$ cat src/rtl/alien_pkg.sv
// Shared encodings and playfield geometry for the alien fleet controller.
package alien_pkg;

  typedef enum logic [2:0] {
    IDLE      = 3'd0,
    MARCH_R   = 3'd1,
    MARCH_L   = 3'd2,
    DESC_TO_L = 3'd3,
    DESC_TO_R = 3'd4,
    CLEARED   = 3'd5,
    INVADED   = 3'd6
  } state_t;

  localparam logic [1:0] MODE_PLAY = 2'd2;

  localparam int LEFT_EDGE      = 5;
  localparam int RIGHT_EDGE     = 635;
  localparam int BARRIER_BOTTOM = 400;
  localparam int N_ALIENS_DEF   = 8;

endpackage

$ cat src/rtl/alien_fleet_ctrl_frame_tick.sv
// One-clock frame tick on the first clock that the scan sits at pixel (0,0).
module frame_tick_detect (
  input  logic       i_clk,
  input  logic       i_rst_n,
  input  logic [9:0] i_x,
  input  logic [9:0] i_y,
  output logic       o_tick
);

  logic w_f;
  logic r_tick_prev;

  assign w_f = (i_x == 10'd0) && (i_y == 10'd0);

  always_ff @(posedge i_clk or negedge i_rst_n) begin
    if (!i_rst_n) r_tick_prev <= 1'b0;
    else          r_tick_prev <= w_f;
  end

  assign o_tick = w_f && !r_tick_prev;

endmodule

$ cat src/rtl/alien_fleet_ctrl.sv
// Fleet march sequencer: step timer, edge bounce / descend, speed-up and
// terminal (cleared / invaded) detection.
//   state     | meaning
//   IDLE      | not playing; timer and sticky flags cleared
//   MARCH_R   | stepping right
//   MARCH_L   | stepping left
//   DESC_TO_L | next step descends, then march left
//   DESC_TO_R | next step descends, then march right
//   CLEARED   | all aliens destroyed; hold until mode leaves play
//   INVADED   | live alien reached bottom; hold until mode leaves play
module alien_fleet_ctrl
  import alien_pkg::*;
#(
  parameter int N_ALIENS    = N_ALIENS_DEF,
  parameter int BASE_PERIOD = 200,
  parameter int MIN_PERIOD  = 20,
  parameter int SPEEDUP     = 20
) (
  input  logic                clk,
  input  logic                rst,
  input  logic [1:0]          mode,
  input  logic [9:0]          xCoord,
  input  logic [9:0]          yCoord,
  input  logic [N_ALIENS-1:0] alive,
  input  logic [N_ALIENS-1:0] at_left,
  input  logic [N_ALIENS-1:0] at_right,
  input  logic [N_ALIENS-1:0] at_bottom,
  output logic                move_left,
  output logic                move_right,
  output logic                move_down,
  output logic [10:0]         step_period,
  output logic [3:0]          alive_count,
  output logic                wave_cleared,
  output logic                invaded,
  output logic [2:0]          state
);

  logic        w_tick, w_l, w_r, w_b, w_step_due;
  logic [3:0]  w_alive_count;
  logic [15:0] w_kills, w_raw, w_period;

  state_t      r_state, w_state_nxt;
  logic [10:0] r_frame_cnt, w_cnt_nxt;
  logic        r_move_left, r_move_right, r_move_down;
  logic        w_move_left, w_move_right, w_move_down;
  logic        r_wave_cleared, r_invaded, w_clr_nxt, w_inv_nxt;

  frame_tick_detect u_tick (
    .i_clk   (clk),
    .i_rst_n (rst),
    .i_x     (xCoord),
    .i_y     (yCoord),
    .o_tick  (w_tick)
  );

  // Dead aliens never trigger a bounce or an invasion.
  assign w_l = |(alive & at_left);
  assign w_r = |(alive & at_right);
  assign w_b = |(alive & at_bottom);

  always_comb begin
    w_alive_count = '0;
    for (int i = 0; i < N_ALIENS; i++) w_alive_count = w_alive_count + 4'(alive[i]);
  end

  assign w_kills  = 16'(N_ALIENS) - 16'(w_alive_count);
  assign w_raw    = 16'(BASE_PERIOD) - 16'(SPEEDUP) * w_kills;
  assign w_period = ($signed(w_raw) < $signed(16'(MIN_PERIOD))) ? 16'(MIN_PERIOD) : w_raw;
  // Written as cnt+1 >= period so a shrunken period never underflows.
  assign w_step_due = ({5'd0, r_frame_cnt} + 16'd1) >= w_period;

  always_comb begin
    w_state_nxt  = r_state;
    w_cnt_nxt    = r_frame_cnt;
    w_move_left  = 1'b0;
    w_move_right = 1'b0;
    w_move_down  = 1'b0;
    w_clr_nxt    = r_wave_cleared;
    w_inv_nxt    = r_invaded;
    if (mode != MODE_PLAY) begin
      w_state_nxt = IDLE;
      w_cnt_nxt   = '0;
      w_clr_nxt   = 1'b0;
      w_inv_nxt   = 1'b0;
    end else begin
      case (r_state)
        IDLE: begin
          w_state_nxt = MARCH_R;
          w_cnt_nxt   = '0;
        end
        MARCH_R, MARCH_L, DESC_TO_L, DESC_TO_R: begin
          if (alive == '0) begin
            w_state_nxt = CLEARED;
            w_clr_nxt   = 1'b1;
          end else if (w_b) begin
            w_state_nxt = INVADED;
            w_inv_nxt   = 1'b1;
          end else if (w_tick) begin
            if (w_step_due) begin
              w_cnt_nxt = '0;
              case (r_state)
                MARCH_R:   if (w_r) w_state_nxt = DESC_TO_L; else w_move_right = 1'b1;
                MARCH_L:   if (w_l) w_state_nxt = DESC_TO_R; else w_move_left = 1'b1;
                DESC_TO_L: begin w_move_down = 1'b1; w_state_nxt = MARCH_L; end
                default:   begin w_move_down = 1'b1; w_state_nxt = MARCH_R; end
              endcase
            end else begin
              w_cnt_nxt = r_frame_cnt + 11'd1;
            end
          end
        end
        default: ;
      endcase
    end
  end

  always_ff @(posedge clk or negedge rst) begin
    if (!rst) begin
      r_state        <= IDLE;
      r_frame_cnt    <= '0;
      r_move_left    <= 1'b0;
      r_move_right   <= 1'b0;
      r_move_down    <= 1'b0;
      r_wave_cleared <= 1'b0;
      r_invaded      <= 1'b0;
    end else begin
      r_state        <= w_state_nxt;
      r_frame_cnt    <= w_cnt_nxt;
      r_move_left    <= w_move_left;
      r_move_right   <= w_move_right;
      r_move_down    <= w_move_down;
      r_wave_cleared <= w_clr_nxt;
      r_invaded      <= w_inv_nxt;
    end
  end

  assign move_left    = r_move_left;
  assign move_right   = r_move_right;
  assign move_down    = r_move_down;
  assign step_period  = w_period[10:0];
  assign alive_count  = w_alive_count;
  assign wave_cleared = r_wave_cleared;
  assign invaded      = r_invaded;
  assign state        = r_state;

endmodule

$ cat config.mk
export PLATFORM = asap7
export DESIGN_NAME = alien_fleet_ctrl
export DESIGN_NICKNAME = d
export VERILOG_FILES = /design/src/rtl/alien_pkg.sv /design/src/rtl/alien_fleet_ctrl_frame_tick.sv /design/src/rtl/alien_fleet_ctrl.sv
export SDC_FILE = /design/constraint.sdc
export NUM_CORES = 1
export LEC_CHECK = 0
export BUFFER_PORTS_ARGS = -buffer_cell BUFx2_ASAP7_75t_R
export CAP_MARGIN = 20
export CORE_MARGIN = 0.75
export CORE_UTILIZATION = 52
export CORNER = TC
export CTS_CLUSTER_DIAMETER = 8
export DETAILED_ROUTE_END_ITERATION = 10
export HOLD_SLACK_MARGIN = 15.0
export PLACE_DENSITY = 0.86
export SLEW_MARGIN = 20
export SYNTH_ARGS = -nofsm -noshare
export SYNTH_HDL_FRONTEND = slang
export SYNTH_SLANG_ARGS = --single-unit
$ cat constraint.sdc
# times in ps, capacitances in fF
create_clock -name clk -period 770 [get_ports clk]
set_input_delay 38.5 -clock clk [delete_from_list [all_inputs] [get_ports clk]]
set_output_delay 38.5 -clock clk [all_outputs]
set_load 10 [all_outputs]
==> results of run 1 <==
==> per-stage QoR <==
step	setup TNS [ps]	total power, W	hold WS, ps
after floorplan	-1508	0.000151	17.3
after global placement	0	0.000164	49.0
after detailed placement	0	0.000165	50.0
after CTS	0	0.000182	18.4
after global routing	0	0.000188	18.2
final	0	0.000182	20.3
==> registers in the layout (all words and copies together), names as in the netlist <==
| name | cells |
|---|---|
| move_right | 1 |
| move_left | 1 |
| move_down | 1 |
| invaded | 1 |
| wave_cleared | 1 |
| state | 3 |
| u_tick.r_tick_prev | 1 |
| r_frame_cnt | 8 |
==> metal layers <==
metal | up-vias | GRT usage (%) | routed length [um]
M1 | 975 | - | -
M2 | 1296 | 19.4 | 212
M3 | 163 | 19.0 | 291
M4 | 37 | 3.41 | 64
M5 | 0 | 3.13 | 25
M6 | 0 | 0 | 0
M7 | - | 0 | 0
==> worst max-delay path: cells and delay by family <==
family | cells | cell delay, ps
AO/OA/AOI/OAI | 3 | 86
adder cells (fa/ha/maj) | 5 | 312
buffers and inverters | 7 | 131
AND/OR/NAND/NOR | 5 | 146
==> path summary, 6_finish.rpt <==
kind,cells after the start,slack [ps],end
worst min-delay path,3,20,u_tick.r_tick_prev$_DFF_PN0_
worst max-delay path,20,80,r_frame_cnt[7]$_DFFE_PN0P_
worst min register to register,2,73,wave_cleared$_DFFE_PN0P_
worst max register to register,8,356,r_frame_cnt[2]$_DFFE_PN0P_
min in group asynchronous,3,26,state[1]$_DFFE_PN0P_
max in group asynchronous,3,720,r_frame_cnt[4]$_DFFE_PN0P_
==> Yosys cell counts, drive strengths merged (2+ instances only) <==
cell type	count
FA	5
OA21	5
AO21	16
AND2	8
NAND2	11
AND3	19
AND5	2
AO22	9
OA211	2
OR3	15
AND4	9
AO32	2
DFFASRHQN	17
BUF	15
AO221	7
OR5	5
AOI21	5
INV	33
NOR2	20
XOR2	3
OR4	10
XNOR2	6
AO211	2
OR2	5
==> power by group <==
part	internal [W]	total (W)	switching [W]
logic	0.0000524	0.000141	0.0000881
clock network	0.00000944	0.0000174	0.00000800
registers	0.0000192	0.0000239	0.00000466
total	0.0000810	0.000182	0.000101
==> layout make-up <==
type | count | area share, %
Tap cell | 52 | 4.28
Multi-Input combinational cell | 170 | 53.2
Sequential cell | 17 | 18.2
Clock buffer | 4 | 1.19
Timing Repair Buffer | 76 | 15.7
Inverter | 33 | 4.77
Tie cell | 22 | 2.72
==> kinds of logic (layout without fill, tap and decap cells) <==
| logic type | Yosys count | after routing |
|---|---|---|
| and+or+nand+nor | 104 | 104 |
| AOI/OAI and AO/OA | 51 | 51 |
| buffers and inverters | 48 | 113 |
| DFF | 17 | 17 |
| xor gates and xnor gates | 9 | 9 |
| adders and majority gates | 6 | 6 |
| other | 2 | 22 |
==> impl_metrics.prom, run 1 <==
# TYPE chip_impl_metric gauge
chip_impl_info{name="status",value="completed"} 1
chip_impl_info{name="critical_path.slowest_cell",value="FAx1"} 1
chip_impl_metric{name="drt_first_iter_violations",unit=""} 37
chip_impl_metric{name="grt_start_max_net_pins",unit=""} 18
chip_impl_metric{name="setup_bufs_post_cts",unit=""} 0
chip_impl_metric{name="drcViolationCount",unit=""} 0
chip_impl_info{name="launch_point_of_the_worst_hold_path",value="xCoord[5]"} 1
chip_impl_metric{name="timing_hold_violations_final",unit=""} 0
chip_impl_info{name="critPathMostFrequentCell",value="FAx1"} 1
chip_impl_metric{name="drt_pre_antenna_iters",unit=""} 4
chip_impl_metric{name="postCtsHoldBufs",unit=""} 2
chip_impl_info{name="mostFrequentLayoutCell",value="BUFx2"} 1
chip_impl_metric{name="place_inst",unit=""} 368
chip_impl_metric{name="leak",unit="nW"} 26.6
chip_impl_metric{name="tightest_slew",unit="ps"} 134
chip_impl_metric{name="arrival",unit="ps"} 716
chip_impl_info{name="critical_path.reg2reg.startpoint",value="state[0]$_DFFE_PN0P_"} 1
chip_impl_metric{name="max_freq",unit="MHz"} 1450
chip_impl_metric{name="register_area",unit="um^2"} 6.44
chip_impl_metric{name="h-tree-depth",unit=""} 1
chip_impl_metric{name="synth-async-reset-ratio",unit="%"} 100
chip_impl_metric{name="report.final.slew_viol_count",unit=""} 0
chip_impl_metric{name="layout.filler_cells",unit=""} 300
chip_impl_metric{name="clk_transition_reported_paths",unit="ps"} 30
chip_impl_metric{name="via_count_of_the_first_global_routing_pass",unit=""} 2377
chip_impl_metric{name="layout.nets",unit=""} 384
chip_impl_metric{name="die-width",unit="um"} 8.84
chip_impl_metric{name="yosysTopAreaCellShare",unit="%"} 23.0
chip_impl_metric{name="finish.cell_count_without_fillers",unit=""} 374
chip_impl_metric{name="pre_cts_ws",unit="ps"} 31.6
chip_impl_metric{name="report.final.setup_viol",unit=""} 0
chip_impl_metric{name="timing.critical_path.fanout_max",unit=""} 14
chip_impl_metric{name="synth_simple_gate_area_share",unit="%"} 35.3
chip_impl_metric{name="gp_congestion",unit=""} 0.573
chip_impl_metric{name="number_of_buffers_created_by_cts",unit=""} 3
chip_impl_metric{name="insertion_delay",unit="ps"} 44
chip_impl_metric{name="cell_area_power_density",unit="nW/um^2"} 5130
chip_impl_metric{name="ir_drop",unit="mV"} 1.05
chip_impl_metric{name="synth_fa_ha_area_share",unit="%"} 4.11
chip_impl_metric{name="die_area",unit="um^2"} 78.2
chip_impl_metric{name="setup_slack",unit="ps"} 80.4
chip_impl_metric{name="global_route.usage.total",unit="%"} 9.28
chip_impl_info{name="combinational_family_with_the_most_area_after_synthesis",value="simple AND/OR/NAND/NOR gates"} 1
chip_impl_metric{name="detail_route.wl_per_cell",unit="um"} 1.59
chip_impl_info{name="setup.worst_path.start_class",value="input pin"} 1
chip_impl_info{name="critical_path.cell_chain",value="BUFx2 -> INVx8 -> FAx1 -> FAx1 -> INVx1 -> FAx1 -> INVx1 -> NAND2x1 -> FAx1 -> BUFx3 -> INVx5 -> AND2x4 -> OR3x1 -> AND3x4 -> INVx2 -> FAx1 -> AO21x1 -> AO211x2 -> AND3x2 -> AO21x1"} 1
chip_impl_info{name="worstSetupPathType",value="in2reg"} 1
chip_impl_metric{name="area_overhead_of_the_layout_relative_to_synthesis",unit="%"} 26.4
chip_impl_metric{name="synth-compound-area-share",unit="%"} 21.9
chip_impl_metric{name="synth-seq-area-share",unit="%"} 23.0
chip_impl_metric{name="place.detailed.hpwl",unit="um"} 519
chip_impl_info{name="critical_path.startpoint",value="alive[3]"} 1
chip_impl_metric{name="num_io_pins",unit=""} 79
chip_impl_info{name="synth.top_cells.by_area",value="DFFASRHQNx1 (23%), NOR2x1 (6.2%), AND3x1 (5.9%), INVx1 (5.1%), AO21x1 (4.7%)"} 1
chip_impl_metric{name="antenna_diode_count",unit=""} 0
chip_impl_info{name="mostFrequentLayoutCells",value="BUFx2 (78), INVx1 (28), NOR2x1 (20)"} 1
chip_impl_metric{name="yosys.area_share.xor_xnor",unit="%"} 5.20
chip_impl_info{name="setup_repair_after_global_routing_missed_its_margin",value="false"} 1
chip_impl_metric{name="synthesis.yosys.warnings",unit=""} 1
chip_impl_metric{name="die_height",unit="um"} 8.84
chip_impl_metric{name="portBuffers",unit=""} 73
chip_impl_metric{name="finalCriticalPeriod",unit="ps"} 690
chip_impl_metric{name="global_route.overflow_total",unit=""} 0
chip_impl_metric{name="max-cap-violations",unit=""} 0
chip_impl_metric{name="timing.final.crit_share",unit="%"} 89.6
chip_impl_metric{name="initial_core_util",unit="%"} 54.8
chip_impl_metric{name="vias_per_cell",unit=""} 6.61
chip_impl_metric{name="finalCoreUtilization",unit="%"} 69.2
chip_impl_info{name="synthDominantAreaCellType",value="DFFASRHQNx1"} 1
chip_impl_metric{name="skew",unit="ps"} 3.68
chip_impl_metric{name="drt_wl_total",unit="um"} 593
chip_impl_info{name="holdCritPathClass",value="in2reg"} 1
chip_impl_metric{name="cp_data_required_time",unit="ps"} 797
chip_impl_metric{name="cts-root-to-sink-buffers",unit=""} 2
chip_impl_metric{name="syn-cell-area",unit="um^2"} 28.0
chip_impl_metric{name="placed_area",unit="um^2"} 34.9
chip_impl_metric{name="critPathMaxStageDelay",unit="ps"} 83
chip_impl_metric{name="final_design_area_no_fill",unit="um^2"} 35.4
chip_impl_metric{name="synth-seq-cells",unit=""} 17
chip_impl_metric{name="post_synth.cell_area_avg",unit="um^2"} 0.118
chip_impl_metric{name="yosysUniqueCellTypes",unit=""} 41
chip_impl_metric{name="floorplan.core_area",unit="um^2"} 51.2
chip_impl_metric{name="cts_resized",unit=""} 0
chip_impl_metric{name="std_cell_rows",unit=""} 26
chip_impl_info{name="postSynth.topFlopCell",value="DFFASRHQNx1"} 1
chip_impl_metric{name="number_of_clock_sinks",unit=""} 17
chip_impl_metric{name="syn_inst_count",unit=""} 237
chip_impl_metric{name="post_route_cells_drive_above_1_share",unit="%"} 40.7
chip_impl_metric{name="route.antenna.remaining_nets",unit=""} 0
chip_impl_info{name="clockRootBuffer",value="BUFx2"} 1
chip_impl_metric{name="max-slew-margin-rel",unit="%"} 58.2
chip_impl_info{name="clock_tree_from_tritoncts",value="built"} 1
chip_impl_metric{name="vias",unit=""} 2471
chip_impl_metric{name="multi_input_area",unit="um^2"} 18.8
chip_impl_info{name="timing.critical_path.to_type",value="flop"} 1
chip_impl_metric{name="wire_length_of_the_first_global_routing_pass",unit="um"} 966
Note: power is estimated with default switching activity, not from simulation.
==> inputs of run 2 (changes only) <==
--- a/config.mk
+++ b/config.mk
@@ -7,5 +7,5 @@
 export LEC_CHECK = 0
 export BUFFER_PORTS_ARGS = -buffer_cell BUFx2_ASAP7_75t_R
-export CAP_MARGIN = 20
+export CAP_MARGIN = 0
 export CORE_MARGIN = 0.75
 export CORE_UTILIZATION = 52
==> constraint.sdc (replaced) <==
# times in ps, capacitances in fF
create_clock -name clk -period 770 [get_ports clk]
set_input_delay 77 -clock clk [delete_from_list [all_inputs] [get_ports clk]]
set_output_delay 77 -clock clk [all_outputs]
set_load 10 [all_outputs]
==> impl_metrics.prom, run 2 (synthesis results as in run 1) <==
# TYPE chip_impl_metric gauge
chip_impl_metric{name="cts_resized",unit=""} 0
chip_impl_metric{name="std_cell_rows",unit=""} 26
chip_impl_info{name="clockRootBuffer",value="BUFx2"} 1
chip_impl_metric{name="register_area",unit="um^2"} 6.44
chip_impl_metric{name="place.detailed.hpwl",unit="um"} 528
chip_impl_metric{name="report.final.setup_viol",unit=""} 0
chip_impl_metric{name="setup_slack",unit="ps"} 58.6
chip_impl_info{name="largest_register",value="r_frame_cnt"} 1
chip_impl_metric{name="tightest_slew",unit="ps"} 132
chip_impl_info{name="mostFrequentLayoutCells",value="BUFx2 (76), INVx1 (28), NOR2x1 (20)"} 1
chip_impl_metric{name="cts-root-to-sink-buffers",unit=""} 2
chip_impl_metric{name="max_freq",unit="MHz"} 1410
chip_impl_metric{name="report.final.slew_viol_count",unit=""} 0
chip_impl_metric{name="worstRegToRegCells",unit=""} 8
chip_impl_metric{name="largest_register_ffs",unit=""} 8
chip_impl_metric{name="via_count_of_the_first_global_routing_pass",unit=""} 2406
chip_impl_metric{name="portBuffers",unit=""} 73
chip_impl_metric{name="gp_congestion",unit=""} 0.563
chip_impl_metric{name="number_of_clock_sinks",unit=""} 17
chip_impl_metric{name="skew",unit="ps"} 3.49
chip_impl_metric{name="arrival",unit="ps"} 739
chip_impl_metric{name="floorplan.core_area",unit="um^2"} 51.2
chip_impl_metric{name="setup_bufs_post_cts",unit=""} 0
chip_impl_metric{name="drt_pre_antenna_iters",unit=""} 6
chip_impl_metric{name="layout.nets",unit=""} 387
chip_impl_metric{name="global_route.usage.total",unit="%"} 9.83
chip_impl_info{name="critical_path.startpoint",value="alive[3]"} 1
chip_impl_metric{name="timing.critical_path.fanout_max",unit=""} 14
chip_impl_metric{name="die-width",unit="um"} 8.84
chip_impl_info{name="setup_repair_after_global_routing_missed_its_margin",value="false"} 1
chip_impl_metric{name="drcViolationCount",unit=""} 0
chip_impl_info{name="timing.critical_path.to_type",value="flop"} 1
chip_impl_metric{name="timing_hold_violations_final",unit=""} 0
chip_impl_metric{name="max-slew-margin-rel",unit="%"} 58.9
chip_impl_info{name="critical_path.reg2reg.startpoint",value="state[0]$_DFFE_PN0P_"} 1
chip_impl_metric{name="post_route_cells_drive_above_1_share",unit="%"} 41.5
chip_impl_metric{name="number_of_buffers_created_by_cts",unit=""} 3
chip_impl_metric{name="initial_core_util",unit="%"} 54.8
chip_impl_metric{name="route.antenna.remaining_nets",unit=""} 0
chip_impl_metric{name="pre_cts_ws",unit="ps"} -30.6
chip_impl_info{name="mostFrequentLayoutCell",value="BUFx2"} 1
chip_impl_info{name="critical_path.reg2reg.endpoint",value="r_frame_cnt[2]$_DFFE_PN0P_"} 1
chip_impl_metric{name="die_height",unit="um"} 8.84
chip_impl_metric{name="cell_area_power_density",unit="nW/um^2"} 5200
chip_impl_metric{name="detail_route.wl_per_cell",unit="um"} 1.61
chip_impl_info{name="status",value="completed"} 1
chip_impl_metric{name="leak",unit="nW"} 27.1
chip_impl_metric{name="rrSetupSlack",unit="ps"} 360
chip_impl_metric{name="vias",unit=""} 2482
chip_impl_metric{name="finalCriticalPeriod",unit="ps"} 711
chip_impl_metric{name="die_area",unit="um^2"} 78.2
chip_impl_metric{name="insertion_delay",unit="ps"} 45
chip_impl_metric{name="timing.final.crit_share",unit="%"} 92.4
chip_impl_metric{name="cp_data_required_time",unit="ps"} 798
chip_impl_metric{name="global_route.overflow_total",unit=""} 0
chip_impl_metric{name="clk_transition_reported_paths",unit="ps"} 29
chip_impl_metric{name="drt_wl_total",unit="um"} 608
chip_impl_metric{name="max-cap-violations",unit=""} 0
chip_impl_metric{name="postCtsHoldBufs",unit=""} 0
chip_impl_metric{name="wire_length_of_the_first_global_routing_pass",unit="mm"} 1.02
chip_impl_metric{name="ir_drop",unit="mV"} 1.22
chip_impl_info{name="setup.worst_path.start_class",value="input pin"} 1
chip_impl_metric{name="h-tree-depth",unit=""} 1
chip_impl_metric{name="multi_input_area",unit="um^2"} 18.9
chip_impl_metric{name="vias_per_cell",unit=""} 6.58
chip_impl_info{name="clock_tree_from_tritoncts",value="built"} 1
chip_impl_metric{name="layout.filler_cells",unit=""} 304
chip_impl_info{name="worstSetupPathType",value="in2reg"} 1
chip_impl_metric{name="antenna_diode_count",unit=""} 0
chip_impl_info{name="holdCritPathClass",value="in2async"} 1
chip_impl_metric{name="fin_total_pwr",unit="W"} 0.000186
chip_impl_metric{name="num_io_pins",unit=""} 79
chip_impl_metric{name="grt_start_max_net_pins",unit=""} 18
chip_impl_metric{name="drt_first_iter_violations",unit=""} 68
chip_impl_metric{name="area_overhead_of_the_layout_relative_to_synthesis",unit="%"} 27.7
run 2: cell types whose count changed in the layout (fill, tap and decap cells not counted):
cell | previous run | this run
BUFx3 | 1 | 6
BUFx2 | 78 | 76
INVx5 | 1 | 0
INVx6 | 0 | 1
NAND2x1 | 11 | 10
NAND2x2 | 0 | 1
run 2: power breakdown:
part	switching [W]	leakage, nW	internal [W]
Clock	0.00000806	0.512	0.00000944
Sequential	0.00000459	2.44	0.0000192
Combinational	0.0000901	24.1	0.0000546
Total	0.000103	27.1	0.0000833
run 2: worst max path at each step:
stage	endpoint	slack [ps]	depth (start not counted)
finish	r_frame_cnt[5]$_DFFE_PN0P_	59	20
global route	r_frame_cnt[5]$_DFFE_PN0P_	29	20
detailed placement	move_down$_DFF_PN0_	-31	19
CTS	r_frame_cnt[5]$_DFFE_PN0P_	19	19
floorplan	move_down$_DFF_PN0_	-158	20
global placement	move_down$_DFF_PN0_	-12	19
run 2: worst max-delay path: stages:
cell and delay (ps):
BUFx2 24, INVx8 9, FAx1 70, FAx1 82, INVx1 22, FAx1 69, INVx1 17, NAND2x1 21
FAx1 55, BUFx3 32, INVx6 10, AND2x4 18, OR3x1 31, AND3x4 27, INVx2 9, FAx1 35
AO21x1 22, AO211x2 42, AND3x2 44, AO21x1 21
run 2: area by class of cell:
type / count / area share [%]
multi-input combinational: 170 / 52.8
sequential: 17 / 18.0
timing repair buffer: 79 / 16.3
inverter: 33 / 4.77
tap: 52 / 4.24
tie: 22 / 2.69
clock buffer: 4 / 1.18
run 2: per-stage QoR:
| stage | cells | util (%) | hold slack, ps | cell area [um^2] | setup TNS, ps |
|---|---|---|---|---|---|
| 3_3_place_gp | 372 | 68.9 | 75.7 | 35.3 | -78.6 |
| 5_1_grt | 377 | 69.9 | 31.4 | 35.8 | 0 |
| 6_report | 377 | 69.9 | 33.1 | 35.8 | 0 |
| 3_5_place_dp | 372 | 68.9 | 75.1 | 35.3 | -331 |
| 4_1_cts | 376 | 69.8 | 33.8 | 35.7 | 0 |
| 2_1_floorplan | 257 | - | 55.8 | 29.4 | -2228 |
run 2: routing by layer:
layer	vias up	track usage [%]	routed length (um)	share of wire, %
M7	-	0	0	0
M6	0	0	0	0
M5	0	3.19	29	4.8
M4	41	3.94	74	12
M3	176	20.3	290	48
M2	1285	20.2	215	35
M1	980	-	-	-
==> inputs of run 3 (changes only) <==
REMOVE_ABC_BUFFERS = 1   (was not set)
==> impl_metrics.prom, run 3 (synthesis results as in run 1) <==
# TYPE chip_impl_metric gauge
chip_impl_metric{name="drt_pre_antenna_iters",unit=""} 4
chip_impl_metric{name="cts-root-to-sink-buffers",unit=""} 2
chip_impl_metric{name="gp_congestion",unit=""} 0.557
chip_impl_metric{name="combinationalPowerShare",unit="%"} 78.9
chip_impl_metric{name="max-slew-margin-rel",unit="%"} 57.4
chip_impl_info{name="setup.worst_path.start_class",value="input pin"} 1
chip_impl_info{name="largest_register",value="r_frame_cnt"} 1
chip_impl_metric{name="seq_power_share",unit="%"} 13.8
chip_impl_metric{name="tightest_slew",unit="ps"} 136
chip_impl_metric{name="portBuffers",unit=""} 73
chip_impl_metric{name="setup_bufs_post_cts",unit=""} 0
chip_impl_metric{name="final.hold.worst_slack",unit="ps"} 34.9
chip_impl_info{name="critical_path.startpoint",value="alive[1]"} 1
chip_impl_metric{name="largest_register_ffs",unit=""} 8
chip_impl_metric{name="place.detailed.hpwl",unit="um"} 512
chip_impl_metric{name="finalCoreUtilization",unit="%"} 67.8
chip_impl_metric{name="insertion_delay",unit="ps"} 43
chip_impl_info{name="setup_repair_after_global_routing_missed_its_margin",value="false"} 1
chip_impl_metric{name="drt_first_iter_violations",unit=""} 44
chip_impl_info{name="mostFrequentLayoutCell",value="BUFx2"} 1
chip_impl_metric{name="detail_route.wl_per_cell",unit="um"} 1.59
chip_impl_metric{name="postCtsHoldBufs",unit=""} 0
chip_impl_info{name="clockRootBuffer",value="BUFx2"} 1
chip_impl_metric{name="report.final.slew_viol_count",unit=""} 0
chip_impl_metric{name="route.antenna.remaining_nets",unit=""} 0
chip_impl_metric{name="initial_core_util",unit="%"} 54.8
chip_impl_metric{name="number_of_buffers_created_by_cts",unit=""} 3
chip_impl_metric{name="die_height",unit="um"} 8.84
chip_impl_info{name="critical_path.reg2reg.startpoint",value="state[0]$_DFFE_PN0P_"} 1
chip_impl_metric{name="layout.nets",unit=""} 382
chip_impl_metric{name="h-tree-depth",unit=""} 1
chip_impl_metric{name="cell_area_power_density",unit="nW/um^2"} 4990
chip_impl_metric{name="area_overhead_of_the_layout_relative_to_synthesis",unit="%"} 23.8
chip_impl_metric{name="die-width",unit="um"} 8.84
chip_impl_info{name="holdCritPathClass",value="in2async"} 1
chip_impl_metric{name="final.setup.tns",unit="ps"} 0
chip_impl_metric{name="internal-power",unit="W"} 0.0000745
chip_impl_metric{name="power_switching_share",unit="%"} 56.9
chip_impl_info{name="clock_tree_from_tritoncts",value="built"} 1
chip_impl_metric{name="post_route_cells_drive_above_1_share",unit="%"} 38.1
chip_impl_info{name="status",value="completed"} 1
chip_impl_metric{name="max-cap-violations",unit=""} 0
chip_impl_info{name="worstSetupPathType",value="in2reg"} 1
chip_impl_metric{name="clk_transition_reported_paths",unit="ps"} 27
chip_impl_metric{name="clock_power_share",unit="%"} 7.3
chip_impl_metric{name="fin_total_pwr",unit="W"} 0.000173
chip_impl_metric{name="timing.critical_path.fanout_max",unit=""} 14
chip_impl_metric{name="leak",unit="nW"} 25.6
chip_impl_metric{name="antenna_diode_count",unit=""} 0
chip_impl_metric{name="floorplan.core_area",unit="um^2"} 51.2
chip_impl_info{name="timing.critical_path.to_type",value="flop"} 1
chip_impl_metric{name="skew",unit="ps"} 3.65
chip_impl_metric{name="std_cell_rows",unit=""} 26
chip_impl_metric{name="drt_wl_total",unit="um"} 593
chip_impl_metric{name="global_route.overflow_total",unit=""} 0
chip_impl_metric{name="num_io_pins",unit=""} 79
chip_impl_metric{name="global_route.usage.total",unit="%"} 9.48
chip_impl_info{name="mostFrequentLayoutCells",value="BUFx2 (77), INVx1 (33), NOR2x1 (20)"} 1
chip_impl_metric{name="finalCriticalPeriod",unit="ps"} 723
chip_impl_metric{name="grt_start_max_net_pins",unit=""} 18
chip_impl_metric{name="vias",unit=""} 2454
chip_impl_metric{name="cp_data_required_time",unit="ps"} 796
chip_impl_metric{name="die_area",unit="um^2"} 78.2
chip_impl_metric{name="ir_drop",unit="mV"} 1.02
chip_impl_metric{name="wire_length_of_the_first_global_routing_pass",unit="um"} 986
chip_impl_metric{name="report.final.setup_viol",unit=""} 0
chip_impl_metric{name="max_freq",unit="MHz"} 1380
chip_impl_metric{name="arrival",unit="ps"} 748
chip_impl_metric{name="number_of_clock_sinks",unit=""} 17
chip_impl_metric{name="timing.final.crit_share",unit="%"} 93.8
chip_impl_metric{name="cts_resized",unit=""} 0
chip_impl_metric{name="via_count_of_the_first_global_routing_pass",unit=""} 2415
chip_impl_metric{name="drcViolationCount",unit=""} 0
chip_impl_metric{name="total_switching_power",unit="W"} 0.0000985
chip_impl_metric{name="timing_hold_violations_final",unit=""} 0
chip_impl_metric{name="vias_per_cell",unit=""} 6.60
## run 3: stage by stage
step                instances  cell area, um^2  worst slack [ps]
floorplan                 242             27.5              -352
global placement          368             34.4              21.4
detailed placement        368             34.4              2.14
CTS                       372             34.7              48.4
global route              372             34.7              4.40
finish                    372             34.7              47.4
## run 3: area by class of cell
cell class / instances / area [um^2]
repair buffers: 74 / 5.41
inverters: 33 / 1.44
well taps: 52 / 1.52
clock buffers: 4 / 0.292
multi-input cells: 170 / 18.6
flip-flops and latches: 17 / 6.44
fillers: 292 / 16.5
tie cells: 22 / 0.962
## run 3: critical path: stages
cell and delay [ps]:
BUFx2 19, INVx1 15, FAx1 71, FAx1 82
INVx1 20, FAx1 70, INVx1 18, NAND2x1 20
FAx1 58, INVx1 28, AND2x2 29, OR3x1 32
AND3x1 21, INVx1 14, FAx1 40, AO21x1 23
AO211x2 43, AND3x1 44, AO21x1 22
## run 3: final timing paths
kind	endpoint	slack, ps	depth (start not counted)
min in group clk	u_tick.r_tick_prev$_DFF_PN0_	61	3
max in group asynchronous	r_frame_cnt[6]$_DFFE_PN0P_	714	1
hold / removal	r_frame_cnt[3]$_DFFE_PN0P_	35	1
hold reg to reg	wave_cleared$_DFFE_PN0P_	73	2
setup / recovery	r_frame_cnt[4]$_DFFE_PN0P_	47	19
setup reg to reg	r_frame_cnt[2]$_DFFE_PN0P_	352	8
## run 3: layer usage
layer  GRT usage, %  wire length, um  vias to the layer above  share of wire, %
M4             3.46               71                       37                12
M3             19.3              288                      172                49
M2             20.1              212                     1275                36
M1                -                -                      970                 -
M5             3.02               21                        0               3.5
M6                0                0                        0                 0
M7                0                0                        -                 0
## run 3: power groups by stage
| stage | sequential [W] | combinational [W] | clock (W) |
|---|---|---|---|
| finish | 0.0000238 | 0.000137 | 0.0000126 |
| CTS | 0.0000238 | 0.000137 | 0.0000127 |
| global route | 0.0000241 | 0.000142 | 0.0000136 |
| detailed placement | 0.0000243 | 0.000137 | 0 |
| floorplan | 0.0000235 | 0.000113 | 0 |
| global placement | 0.0000242 | 0.000136 | 0 |
